<file path="config.mk">
export PLATFORM = asap7
export DESIGN_NAME = bit_sequencer8
export DESIGN_NICKNAME = d
export VERILOG_FILES = /design/src/rtl/bit_sequencer8.sv
export SDC_FILE = /design/constraint.sdc
export NUM_CORES = 1
export LEC_CHECK = 0
export BUFFER_PORTS_ARGS = -buffer_cell BUFx2_ASAP7_75t_R
export CAP_MARGIN = 20
export CORE_MARGIN = 1
export CORE_UTILIZATION = 30
export CORNER = BC
export CTS_BUF_LIST = BUFx8_ASAP7_75t_R
export DETAILED_ROUTE_END_ITERATION = 10
export REMOVE_ABC_BUFFERS = 1
export SLEW_MARGIN = 5
export SYNTH_ARGS = -nofsm -noshare
export SYNTH_HDL_FRONTEND = slang
export SYNTH_SLANG_ARGS = --single-unit
</file>
<file path="constraint.sdc">
# times in ps, capacitances in fF
create_clock -name clk -period 130 [get_ports clk]
set_input_delay 32.5 -clock clk [delete_from_list [all_inputs] [get_ports clk]]
set_output_delay 32.5 -clock clk [all_outputs]
set_load 2 [all_outputs]
</file>
<file path="src/rtl/bit_sequencer8.sv">
// bit_sequencer8: takes one packed WIDTH-bit word on a valid/ready port and
// issues it one bit per accepted beat with its bit index and a last flag.
// WIDTH must be at least 2.
// LSB_FIRST selects the issue order (0..WIDTH-1 or WIDTH-1..0).
// ZERO_SKIP limits the beats to the bits that are set.
// Every output is a register, so there is no combinational path from in_* to out_*.
module bit_sequencer8 #(
    parameter int WIDTH     = 8,
    parameter int LSB_FIRST = 1,
    parameter int ZERO_SKIP = 0
) (
    input  logic                       clk,
    input  logic                       rst,
    input  logic                       in_valid,
    output logic                       in_ready,
    input  logic [WIDTH-1:0]           in_data,
    output logic                       out_valid,
    input  logic                       out_ready,
    output logic                       out_bit,
    output logic [$clog2(WIDTH)-1:0]   out_idx,
    output logic                       out_last,
    output logic                       busy,
    output logic                       done
);

    localparam int             IW  = $clog2(WIDTH);
    localparam logic [IW-1:0]  TOP = IW'(WIDTH - 1);
    localparam logic [IW:0]    ONE = (IW+1)'(1);

    typedef enum logic {IDLE, SEQ} state_t;

    state_t           state;
    logic [WIDTH-1:0] word;      // captured word; in_data is ignored while sequencing
    logic [IW-1:0]    nxt_pos;   // issue-order position of the beat after the current one

    logic [IW:0]      cap_first;   // {found, pos} of the first beat of in_data
    logic [IW:0]      cap_second;  // {found, pos} of the beat following cap_first
    logic [IW:0]      adv_next;    // {found, pos} of the beat following nxt_pos

    // Positions count 0..WIDTH-1 in issue order; map a position to a bit index.
    function automatic logic [IW-1:0] pos_to_idx(input logic [IW-1:0] p);
        return (LSB_FIRST != 0) ? p : TOP - p;
    endfunction

    // Find the earliest issue position >= start that produces a beat.
    // Returns {found, pos}; the found bit is clear when nothing remains.
    function automatic logic [IW:0] seek(input logic [WIDTH-1:0] w,
                                         input logic [IW:0]      start);
        logic [IW:0]   res;
        logic [IW-1:0] pw;
        res = '0;
        for (int p = WIDTH - 1; p >= 0; p--) begin
            pw = IW'(p);
            if ((p >= int'(start)) && ((ZERO_SKIP == 0) || w[pos_to_idx(pw)]))
                res = {1'b1, pw};
        end
        return res;
    endfunction

    // Look-ahead on the incoming word and on the held word for the next beat and the last flag.
    always_comb begin
        cap_first  = seek(in_data, '0);
        cap_second = seek(in_data, {1'b0, cap_first[IW-1:0]} + ONE);
        adv_next   = seek(word, {1'b0, nxt_pos} + ONE);
    end

    // Two-state sequencer with registered handshake and beat outputs.
    always_ff @(posedge clk) begin
        if (rst) begin
            state     <= IDLE;
            word      <= '0;
            nxt_pos   <= '0;
            in_ready  <= 1'b1;
            out_valid <= 1'b0;
            out_bit   <= 1'b0;
            out_idx   <= '0;
            out_last  <= 1'b0;
            busy      <= 1'b0;
            done      <= 1'b0;
        end else begin
            done <= 1'b0;
            case (state)
                IDLE: begin
                    if (in_valid) begin
                        word <= in_data;
                        if (cap_first[IW]) begin
                            state     <= SEQ;
                            nxt_pos   <= cap_second[IW-1:0];
                            in_ready  <= 1'b0;
                            out_valid <= 1'b1;
                            out_bit   <= in_data[pos_to_idx(cap_first[IW-1:0])];
                            out_idx   <= pos_to_idx(cap_first[IW-1:0]);
                            out_last  <= ~cap_second[IW];
                            busy      <= 1'b1;
                        end else begin
                            // Zero word with zero skipping: no beats, report completion.
                            done <= 1'b1;
                        end
                    end
                end
                SEQ: begin
                    if (out_ready) begin
                        if (out_last) begin
                            state     <= IDLE;
                            nxt_pos   <= '0;
                            in_ready  <= 1'b1;
                            out_valid <= 1'b0;
                            out_bit   <= 1'b0;
                            out_idx   <= '0;
                            out_last  <= 1'b0;
                            busy      <= 1'b0;
                            done      <= 1'b1;
                        end else begin
                            nxt_pos  <= adv_next[IW-1:0];
                            out_bit  <= word[pos_to_idx(nxt_pos)];
                            out_idx  <= pos_to_idx(nxt_pos);
                            out_last <= ~adv_next[IW];
                        end
                    end
                end
                default: state <= IDLE;
            endcase
        end
    end

endmodule

</file>
Word level (Yosys, flattened, before mapping):

Index checks and enable logic that the tools add are counted.

* register bits after elaboration: 20
* ROM bits: 0
* output and inout bits: 9
* memories: 0
* memory bits (writable): 0
* bits in latches: 0

* eq/ne operators: 3
* order comparisons: 9
* bitwise logic cells: 2
* multiply operators: 0
* reduce and logical (&&, ||, !) cells: 3
* multiplexer cells: 40
* div/mod/pow operators: 0
* add/subtract/negate cells: 1
* shift-type cells: 0

Operators by type and width (number)
* 4-bit two-way mux: 8
* 3-bit two-way mux: 6
* 1-bit two-way mux: 17
* 3-bit by 4-bit >= comparator with 1-bit output (first input constant): 4
* 1-bit case mux with 2 select lines: 6
* 3-bit case mux with 2 select lines: 2
* 1-bit by 4-bit >= comparator with 1-bit output (first input constant): 2
* 2-bit by 4-bit >= comparator with 1-bit output (first input constant): 2
* 2-bit != test (second input constant): 3
* 3-bit by 1-bit adder with 4-bit output (second input constant): 1
* 3-bit by 4-bit < comparator with 1-bit output (second input constant): 1
* 2-bit AND reduction: 2
* 1-bit binary-select mux with 3-bit select: 1
* 3-bit AND reduction: 1
* 1-bit inverter: 2

Depth between registers and ports, before layout:

Gate-level depths: netlist of the first run.

* depth after elaboration: 14
* depth in mapped cells: 6

Worst setup path before layout of the first run:

Ideal clock, no wire load.

* path kind: register to register
* start point: register state
* end point: register out_last
* library setup time: 15.4 ps
* data required time: 114.6 ps
* path slack: -18.9 ps
* period minus slack after synthesis: 148.9 ps
* cell stages (with the launch flop): 6
* buffers on the path: 0
* arrival time: 133.5 ps
* cells stage by stage: DFFHQNx1 -> INVx2 -> NAND2x2 -> OR3x1 -> OA33x2 -> NOR2x1

* cells in the longest elaborated chain, start to end: 3
* elaborated cells between the ends (all ways): 5
* classes of those cells: eq/ne (2); mux (1); bitwise (1); reduce/logical (1)

RTL lines
* from (decl): line 32 `state_t state;`
* from (signal assigned): line 70 `state <= IDLE;`
* from (signal assigned): line 87 `state <= SEQ;`
* from (signal assigned): line 104 `state <= IDLE;`
* 1-bit inverter (no line)
* 2-bit != test (no line)
* 2-bit AND reduction (no line)
* to (signal assigned): line 93 `out_last <= ~cap_second[IW];`
* to (signal assigned): line 117 `out_last <= ~adv_next[IW];`
* to (decl): line 21 `output logic out_last,`

Parallel ways exist; a longest one is shown, timed or not.
A chain may end at the register's enable or synchronous reset.

Worst setup path after layout of the first run:

Ends and elaborated chain as after synthesis.

==> qor.yml, run 1 <==
detailed_routing:
  wirelength_microns: 255
  wl_m4_microns: 25
  drt_iter0_drc: 23
  ant_nets: 0
  m2_length_microns: 97
  firstDrtPassIters: 2
  routedWlPerCell_microns: 1.30
  dr_wl_m3_microns: 124
  via_per_inst: 5.14
  route.detailed.drc: 0
  routed-via-count: 1008
clock_network:
  cts-buffers-inserted: 3
  path_clk_slew_ps: 11
  htree_levels: 1
  clock_latency_ps: 34
  max-clock-path-buffers: 2
  clock_sinks: 20
  cts_tree: "built"
  clockRootBuffer: "BUFx8"
  hold_buffers: 0
placement:
  dp_slack_ps: -19.9
  dpl_cell_area_sq_um: 17.4
  dp_hpwl_microns: 187
  portBuffers: 20
  place_congestion: 0.477
  dp_cells: 185
grt:
  grt.total_usage: 0.0451
  grt_pass1_vias: 1015
  grt_max_degree: 12
  grt_pass1_wl_microns: 442
  overflow: 0
job:
  maxCapViolCount: 0
worst_setup_path:
  cp-start-kind: "flip-flop"
  crit_slowest_cell: "DFFHQNx1"
  r2r_end: "out_last"
  worstPathArrival_ps: 171
  path_max_fanout: 5
  worstSetupPathType: "reg -> reg"
  r2r_cells: 5
  worst_ep_required_time_ps: 157
  path_cells: "INVx2 -> NAND2x2 -> OR3x1 -> OA33x2 -> NOR2x1"
  r2r_slack_ps: -14
  crit_path_end_kind: "flip-flop"
  r2r-start: "state"
  slowest_delay_ps: 46
min_path:
  min_path_type: "in -> reg"
  min-delay-start: "rst"
  hold_path_end: "out_idx[2]"
  holdPathStages: 2
pwr:
  pwr-share-comb: 0.198
  vdd_ir_drop_max_uv: 7560
  power.share.clock: 0.363
  p_sw_mw: 0.136
  leakagePower_nw: 12.8
  internal-power_mw: 0.456
  power_mw: 0.593
  p_sw_frac: 0.230
  pwr_density_cell_mw_per_mm2: 30900
  pwr-share-seq: 0.439
synth:
  synth_area_leaders: "DFFHQNx1, OA211x2, NAND2x1"
  yosysTopAreaCell: "DFFHQNx1"
  seq_area_frac_synth: 0.422
  ys_ff_latch: 20
  yosysTopAreaCellShare: 0.422
  synthCells: 109
  syn_area_per_cell_sq_um: 0.127
  netlist_area_sq_um: 13.8
  yosysWarningCount: 1
  synth.distinct_cells: 26
timing:
  min_period_over_period: 1.10
  final.setup_skew_ps: 1.77
  holdWs_ps: 14.6
  layout_setup_ws_ps: -13.6
  fin_crit_ps: 144
  slew_headroom: 0.883
  setup_viol: 12
  fmax_mhz: 6960
  final_max_slew_viol_count: 0
  rsz0062_at_grt: "true"
  finalHoldViolations: 0
  worst_pin_slew_ps: 37.3
finish:
  antenna_cells: 0
  area_delta_synth_final_pct: 38.8
  postLayoutCellArea_sq_um: 19.2
  final_cells: 196
  seq_area_sq_um: 5.86
  drive_above_1_share: 0.568
  fillCellCount: 207
  finalNetCount: 161
  multi_input_area_sq_um: 6.58
die:
  core_area_sq_um: 43.7
  die-area_sq_um: 77.2
  pin_count: 21
  rows: 24
  die_y_microns: 8.79
  die_x_microns: 8.79
  initial_core_util: 0.316
run_status:
  violations: "negative setup slack"
  outcome: "finished, violations left"
how the worst max path moves through the flow:
stage             start          to  slack [ps]  depth (start not counted)
6_report          state    out_last         -14                          5
5_1_grt           state    out_last         -18                          5
3_5_place_dp      state    out_last         -20                          5
3_3_place_gp      state    out_last         -20                          5
4_1_cts        out_last    out_last         -14                          3
2_1_floorplan     state  out_idx[1]         -39                          4
power groups by stage:
stage / sequential (mW) / combinational (mW) / clock [mW]
6_report: 0.260 / 0.117 / 0.215
5_1_grt: 0.261 / 0.122 / 0.224
4_1_cts: 0.260 / 0.112 / 0.217
3_5_place_dp: 0.266 / 0.103 / 0
2_1_floorplan: 0.268 / 0.0646 / 0
3_3_place_gp: 0.266 / 0.103 / 0
cell type report:
type                       count  area share
timing repair buffer          42       0.196
inverter                      18      0.0464
clock buffer                   4      0.0365
multi-input combinational     64       0.343
sequential                    20       0.305
tap                           48      0.0729
metrics by stage:
| step | util | setup TNS (ps) |
|---|---|---|
| floorplan | - | -278 |
| global placement | 0.398 | -170 |
| detailed placement | 0.398 | -168 |
| CTS | 0.433 | -68.6 |
| global route | 0.439 | -144 |
| finish | 0.439 | -82.5 |
placed cells by master (no fill, tap or decap), drive strengths merged, types with 2 or more instances in the layout:
| master | synthesis | routed |
|---|---|---|
| OR2 | 2 | 2 |
| DFFHQN | 20 | 20 |
| OAI21 | 3 | 3 |
| INV | 18 | 18 |
| OR4 | 2 | 2 |
| AO21 | 6 | 6 |
| NOR2 | 4 | 4 |
| OA21 | 7 | 7 |
| OA211 | 11 | 11 |
| AND2 | 8 | 8 |
| NAND2 | 11 | 11 |
| OR3 | 4 | 4 |
| BUF | 7 | 46 |
flip-flops by register name (all words and copies together), names as in the netlist:
signal	flops
in_ready	1
word	8
nxt_pos	3
out_idx	3
out_last	1
state	1
done	1
out_bit	1
busy	1
metal layers:
layer	GRT usage	vias up	part of all wire
M1	-	439	-
M2	0.0910	499	0.38
M3	0.0915	60	0.49
M4	0.0231	10	0.098
M5	0.0129	0	0.031
M6	0	0	0
M7	0	-	0
cell families (layout without fill, tap and decap cells):
logic type / Yosys count / after routing / share of synthesized area
AO/OA/AOI/OAI: 32 / 32 / 0.258
AND/OR/NAND/NOR: 32 / 32 / 0.209
flip-flops: 20 / 20 / 0.422
buffers and inverters: 25 / 64 / 0.111
cell usage after synthesis, drive strengths merged:
library cell and n:
AOI211 1, AOI21 1, OR3 4, AO32 1, OAI21 3, OA211 11, NOR2 4, AND3 1
NAND2 11, OR2 2, BUF 7, INV 18, OR4 2, OA21 7, AO21 6, AND2 8
DFFHQN 20, OA33 1, AO221 1
timing repair:
item	in CTS	in global routing
setup endpoints to repair	18	24
cloned	1	0
gates resized for setup	7	11
setup buffers	6	0
pin swaps	2	4
worst max-delay path: cells and delay by family, from the launching register on:
kind | cells | cell delay (ps)
compound gates | 1 | 28
buf+inv | 1 | 17
flops | 1 | 46
simple gates | 3 | 45
(Power assumes the default switching activity.)
==> inputs of run 2 (changes only) <==
CORE_UTILIZATION = 51   (was 30)
PLACE_DENSITY = 0.78   (was not set)
==> qor.yml, run 2 (same netlist as run 1, synthesis figures left out) <==
finish:
  final_cells: 189
  seq_area_sq_um: 5.85
  largest_reg_flops: 8
  reg_top3: "word (8), nxt_pos (3), out_idx (3)"
  multi_input_area_sq_um: 6.69
  area_delta_synth_final_pct: 40.9
  finalNetCount: 166
  postLayoutCellArea_sq_um: 19.5
  regMostFlops: "word"
  antenna_cells: 0
  layout_commonest_cell: "BUFx3"
  mostFrequentLayoutCells: "BUFx3, DFFHQNx1, BUFx2"
  drive_above_1_share: 0.569
  fillCellCount: 122
timing:
  final.setup_skew_ps: 1.72
  fmax_mhz: 7160
  finalHoldViolations: 0
  worst_pin_slew_ps: 43.1
  setup_viol: 12
  min_period_over_period: 1.07
  final_max_slew_viol_count: 0
  layout_setup_ws_ps: -9.66
  slew_headroom: 0.865
  fin_crit_ps: 140
  rsz0062_at_grt: "true"
placement:
  place_congestion: 0.476
  dp_slack_ps: -20.3
  dp_cells: 171
  dpl_cell_area_sq_um: 16.9
  portBuffers: 20
  dp_hpwl_microns: 188
die:
  rows: 18
  core_area_sq_um: 24.9
  die-area_sq_um: 51.9
  initial_core_util: 0.554
  die_x_microns: 7.21
  pin_count: 21
  die_y_microns: 7.21
clock_network:
  max-clock-path-buffers: 2
  clock_sinks: 20
  path_clk_slew_ps: 12
  cts_tree: "built"
  cts-buffers-inserted: 3
  clock_latency_ps: 34
  htree_levels: 1
  clockRootBuffer: "BUFx8"
min_path:
  min_path_type: "in -> reg"
  min-delay-start: "rst"
worst_setup_path:
  crit_path_end_kind: "flip-flop"
  worstPathArrival_ps: 167
  path_max_fanout: 5
  worst_ep_required_time_ps: 157
  cp-start-kind: "flip-flop"
  crit_start: "state"
  worstSetupPathType: "reg -> reg"
  r2r-start: "state"
detailed_routing:
  wirelength_microns: 281
  routedWlPerCell_microns: 1.49
  drt_iter0_drc: 26
  dr_wl_m3_microns: 144
  route.detailed.drc: 0
  via_per_inst: 5.90
  routed-via-count: 1116
  m2_length_microns: 102
  firstDrtPassIters: 2
  wl_m4_microns: 25
  ant_nets: 0
job:
  maxCapViolCount: 0
grt:
  overflow: 0
  grt_pass1_wl_microns: 463
  grt_pass1_vias: 1083
  grt_max_degree: 12
  grt.total_usage: 0.0712
run_status:
  outcome: "finished, violations left"
  violations: "negative setup slack"
pwr:
  pwr_density_cell_mw_per_mm2: 31200
  leakagePower_nw: 13.5
  vdd_ir_drop_max_uv: 15000
==> run 2: stage by stage <==
stage | TNS [ps] | hold WS, ps | power [mW] | utilization
finish | -55.6 | 9.05 | 0.607 | 0.781
global route | -96.0 | 10.3 | 0.619 | 0.781
CTS | -41.7 | 9.38 | 0.598 | 0.753
detailed placement | -135 | 35.4 | 0.369 | 0.677
global placement | -126 | 34.8 | 0.368 | 0.677
floorplan | -278 | 27.2 | 0.333 | -
==> run 2: final timing paths <==
check,end,slack [ps],cells after the start
setup / recovery,out_last,-10,5
hold / removal,nxt_pos[2],9,2
setup reg to reg,out_last,-10,5
hold reg to reg,in_ready,47,2
==> run 2: layout make-up <==
cell class / instances / area share
clock buffer: 4 / 0.0359
inverter: 18 / 0.0457
multi-input combinational: 64 / 0.344
sequential: 20 / 0.300
tap: 36 / 0.0539
timing repair buffer: 47 / 0.221
==> run 2: routing by layer <==
layer,GRT usage,share of wire,vias up
M1,-,-,449
M2,0.151,0.36,576
M3,0.149,0.51,77
M4,0.0221,0.089,14
M5,0.0243,0.025,0
M6,0,0,0
M7,0,0,-
==> run 2: critical path, stage by stage (launching register included) <==
cell      delay (ps)
DFFHQNx1          44
INVx2             17
NAND2x2           10
OR3x1             26
OA33x2            28
NOR2x1             8
==> run 2: report_power, final <==
group | total, mW | switching [mW] | internal (mW)
Clock | 0.215 | 0.0763 | 0.139
Sequential | 0.259 | 0.00976 | 0.249
Combinational | 0.133 | 0.0545 | 0.0783
==> run 2: repair_timing <==
action / 4_1_cts / 5_1_grt
hold buffers: 0 / 0
gates resized for setup: 8 / 11
setup endpoints to repair: 12 / 19
pin swaps: 11 / 9
setup buffers: 8 / 5
cloned: 1 / 0
==> inputs of run 3 (changes only) <==
CORE_UTILIZATION = 45   (was 51)
PLACE_DENSITY = 0.71   (was 0.78)
==> qor.yml, run 3 (same netlist as run 1, synthesis figures left out) <==
timing:
  fin_crit_ps: 140
  finalHoldViolations: 0
  holdWs_ps: 16.4
  setup_tns_ps: -46.7
  min_period_over_period: 1.08
  worst_pin_slew_ps: 32.4
  rsz0062_at_grt: "true"
  setup_viol: 10
  fmax_mhz: 7140
  layout_setup_ws_ps: -10.0
  final_max_slew_viol_count: 0
  slew_headroom: 0.899
  final.setup_skew_ps: 1.52
worst_setup_path:
  worst_ep_required_time_ps: 156
  cp_num_buf_inv: 0
  crit_slowest_cell: "DFFHQNx2"
  cp-start-kind: "flip-flop"
  path_cells: "AND2x2 -> AO21x1 -> AO21x1 -> OR3x1 -> OAI21x1"
  worstSetupPathType: "reg -> reg"
  crit_path_end_kind: "flip-flop"
  path_delay_family: "flip-flops"
  worstPathArrival_ps: 166
  crit_top_cell: "AO21x1"
  path_max_fanout: 5
  slowest_delay_ps: 52
finish:
  largest_reg_flops: 8
  reg_top3: "word (8), nxt_pos (3), out_idx (3)"
  fillCellCount: 152
  multi_input_area_sq_um: 6.71
  mostFrequentLayoutCells: "BUFx3, DFFHQNx1, BUFx2"
  regMostFlops: "word"
  layout_commonest_cell: "BUFx3"
  finalNetCount: 161
  antenna_cells: 0
  drive_above_1_share: 0.561
  seq_area_sq_um: 5.86
  area_delta_synth_final_pct: 37.8
  final_core_util: 0.640
  postLayoutCellArea_sq_um: 19.0
clock_network:
  clock_latency_ps: 34
  cts-buffers-inserted: 3
  cts_tree: "built"
  htree_levels: 1
  max-clock-path-buffers: 2
  path_clk_slew_ps: 12
  clockRootBuffer: "BUFx8"
  clock_sinks: 20
  hold_buffers: 0
detailed_routing:
  drt_iter0_drc: 46
  via_per_inst: 5.77
  routed-via-count: 1084
  ant_nets: 0
  firstDrtPassIters: 2
  routedWlPerCell_microns: 1.44
  route.detailed.drc: 0
  wirelength_microns: 270
grt:
  grt_max_degree: 15
  grt.m2_usage: 0.124
  grtUsagem4: 0.0151
  busiest_layer: "M2"
  grt.total_usage: 0.0583
  overflow: 0
  grt_pass1_vias: 1008
  gr-usage-m3: 0.114
  grt_pass1_wl_microns: 430
die:
  rows: 20
  pin_count: 21
  die-area_sq_um: 56.9
  die_x_microns: 7.54
  die_y_microns: 7.54
  core_area_sq_um: 29.7
  initial_core_util: 0.465
job:
  maxCapViolCount: 0
pwr:
  vdd_ir_drop_max_uv: 14100
  power_mw: 0.597
  pwr_density_cell_mw_per_mm2: 31400
  leakagePower_nw: 12.9
placement:
  dp_hpwl_microns: 182
  dpl_cell_area_sq_um: 16.8
  portBuffers: 20
  place_congestion: 0.465
run_status:
  outcome: "finished, violations left"
  violations: "negative setup slack"
min_path:
  min_path_type: "in -> reg"
==> run 3: worst paths after layout <==
check	from	to	slack, ps	depth (start not counted)
setup reg to reg	nxt_pos[0]	out_bit	-10	5
setup / recovery	nxt_pos[0]	out_bit	-10	5
hold / removal	rst	nxt_pos[2]	16	2
hold reg to reg	in_ready	in_ready	46	2
==> run 3: area by class of cell <==
type | count | share of cell area
Sequential cell | 20 | 0.308
Clock buffer | 4 | 0.0368
Tap cell | 40 | 0.0613
Timing Repair Buffer | 42 | 0.196
Multi-Input combinational cell | 64 | 0.352
Inverter | 18 | 0.0459
==> run 3: stage by stage <==
stage	setup WS [ps]	instances
after floorplan	-38.8	102
final	-10.0	188
after global routing	-14.3	188
after global placement	-18.0	173
after CTS	-7.78	183
after detailed placement	-18.1	173
==> run 3: timing repair <==
| action | CTS | global route |
|---|---|---|
| cloned | 0 | 1 |
| pin swaps | 7 | 6 |
| endpoints found under the setup margin | 10 | 20 |
| resized for setup | 8 | 11 |
| setup buffers | 6 | 4 |
==> run 3: metal layers <==
metal / share of wire / routed length [microns]
M3: 0.49 / 132
M6: 0 / 0
M4: 0.093 / 25
M5: 0.048 / 13
M7: 0 / 0
M2: 0.36 / 98
==> run 3: where the power goes <==
part	switching, mW	total, mW	leakage, nW	internal [mW]
Sequential	0.0104	0.260	3.30	0.249
Combinational	0.0508	0.121	8.98	0.0700
Clock	0.0776	0.217	0.609	0.139
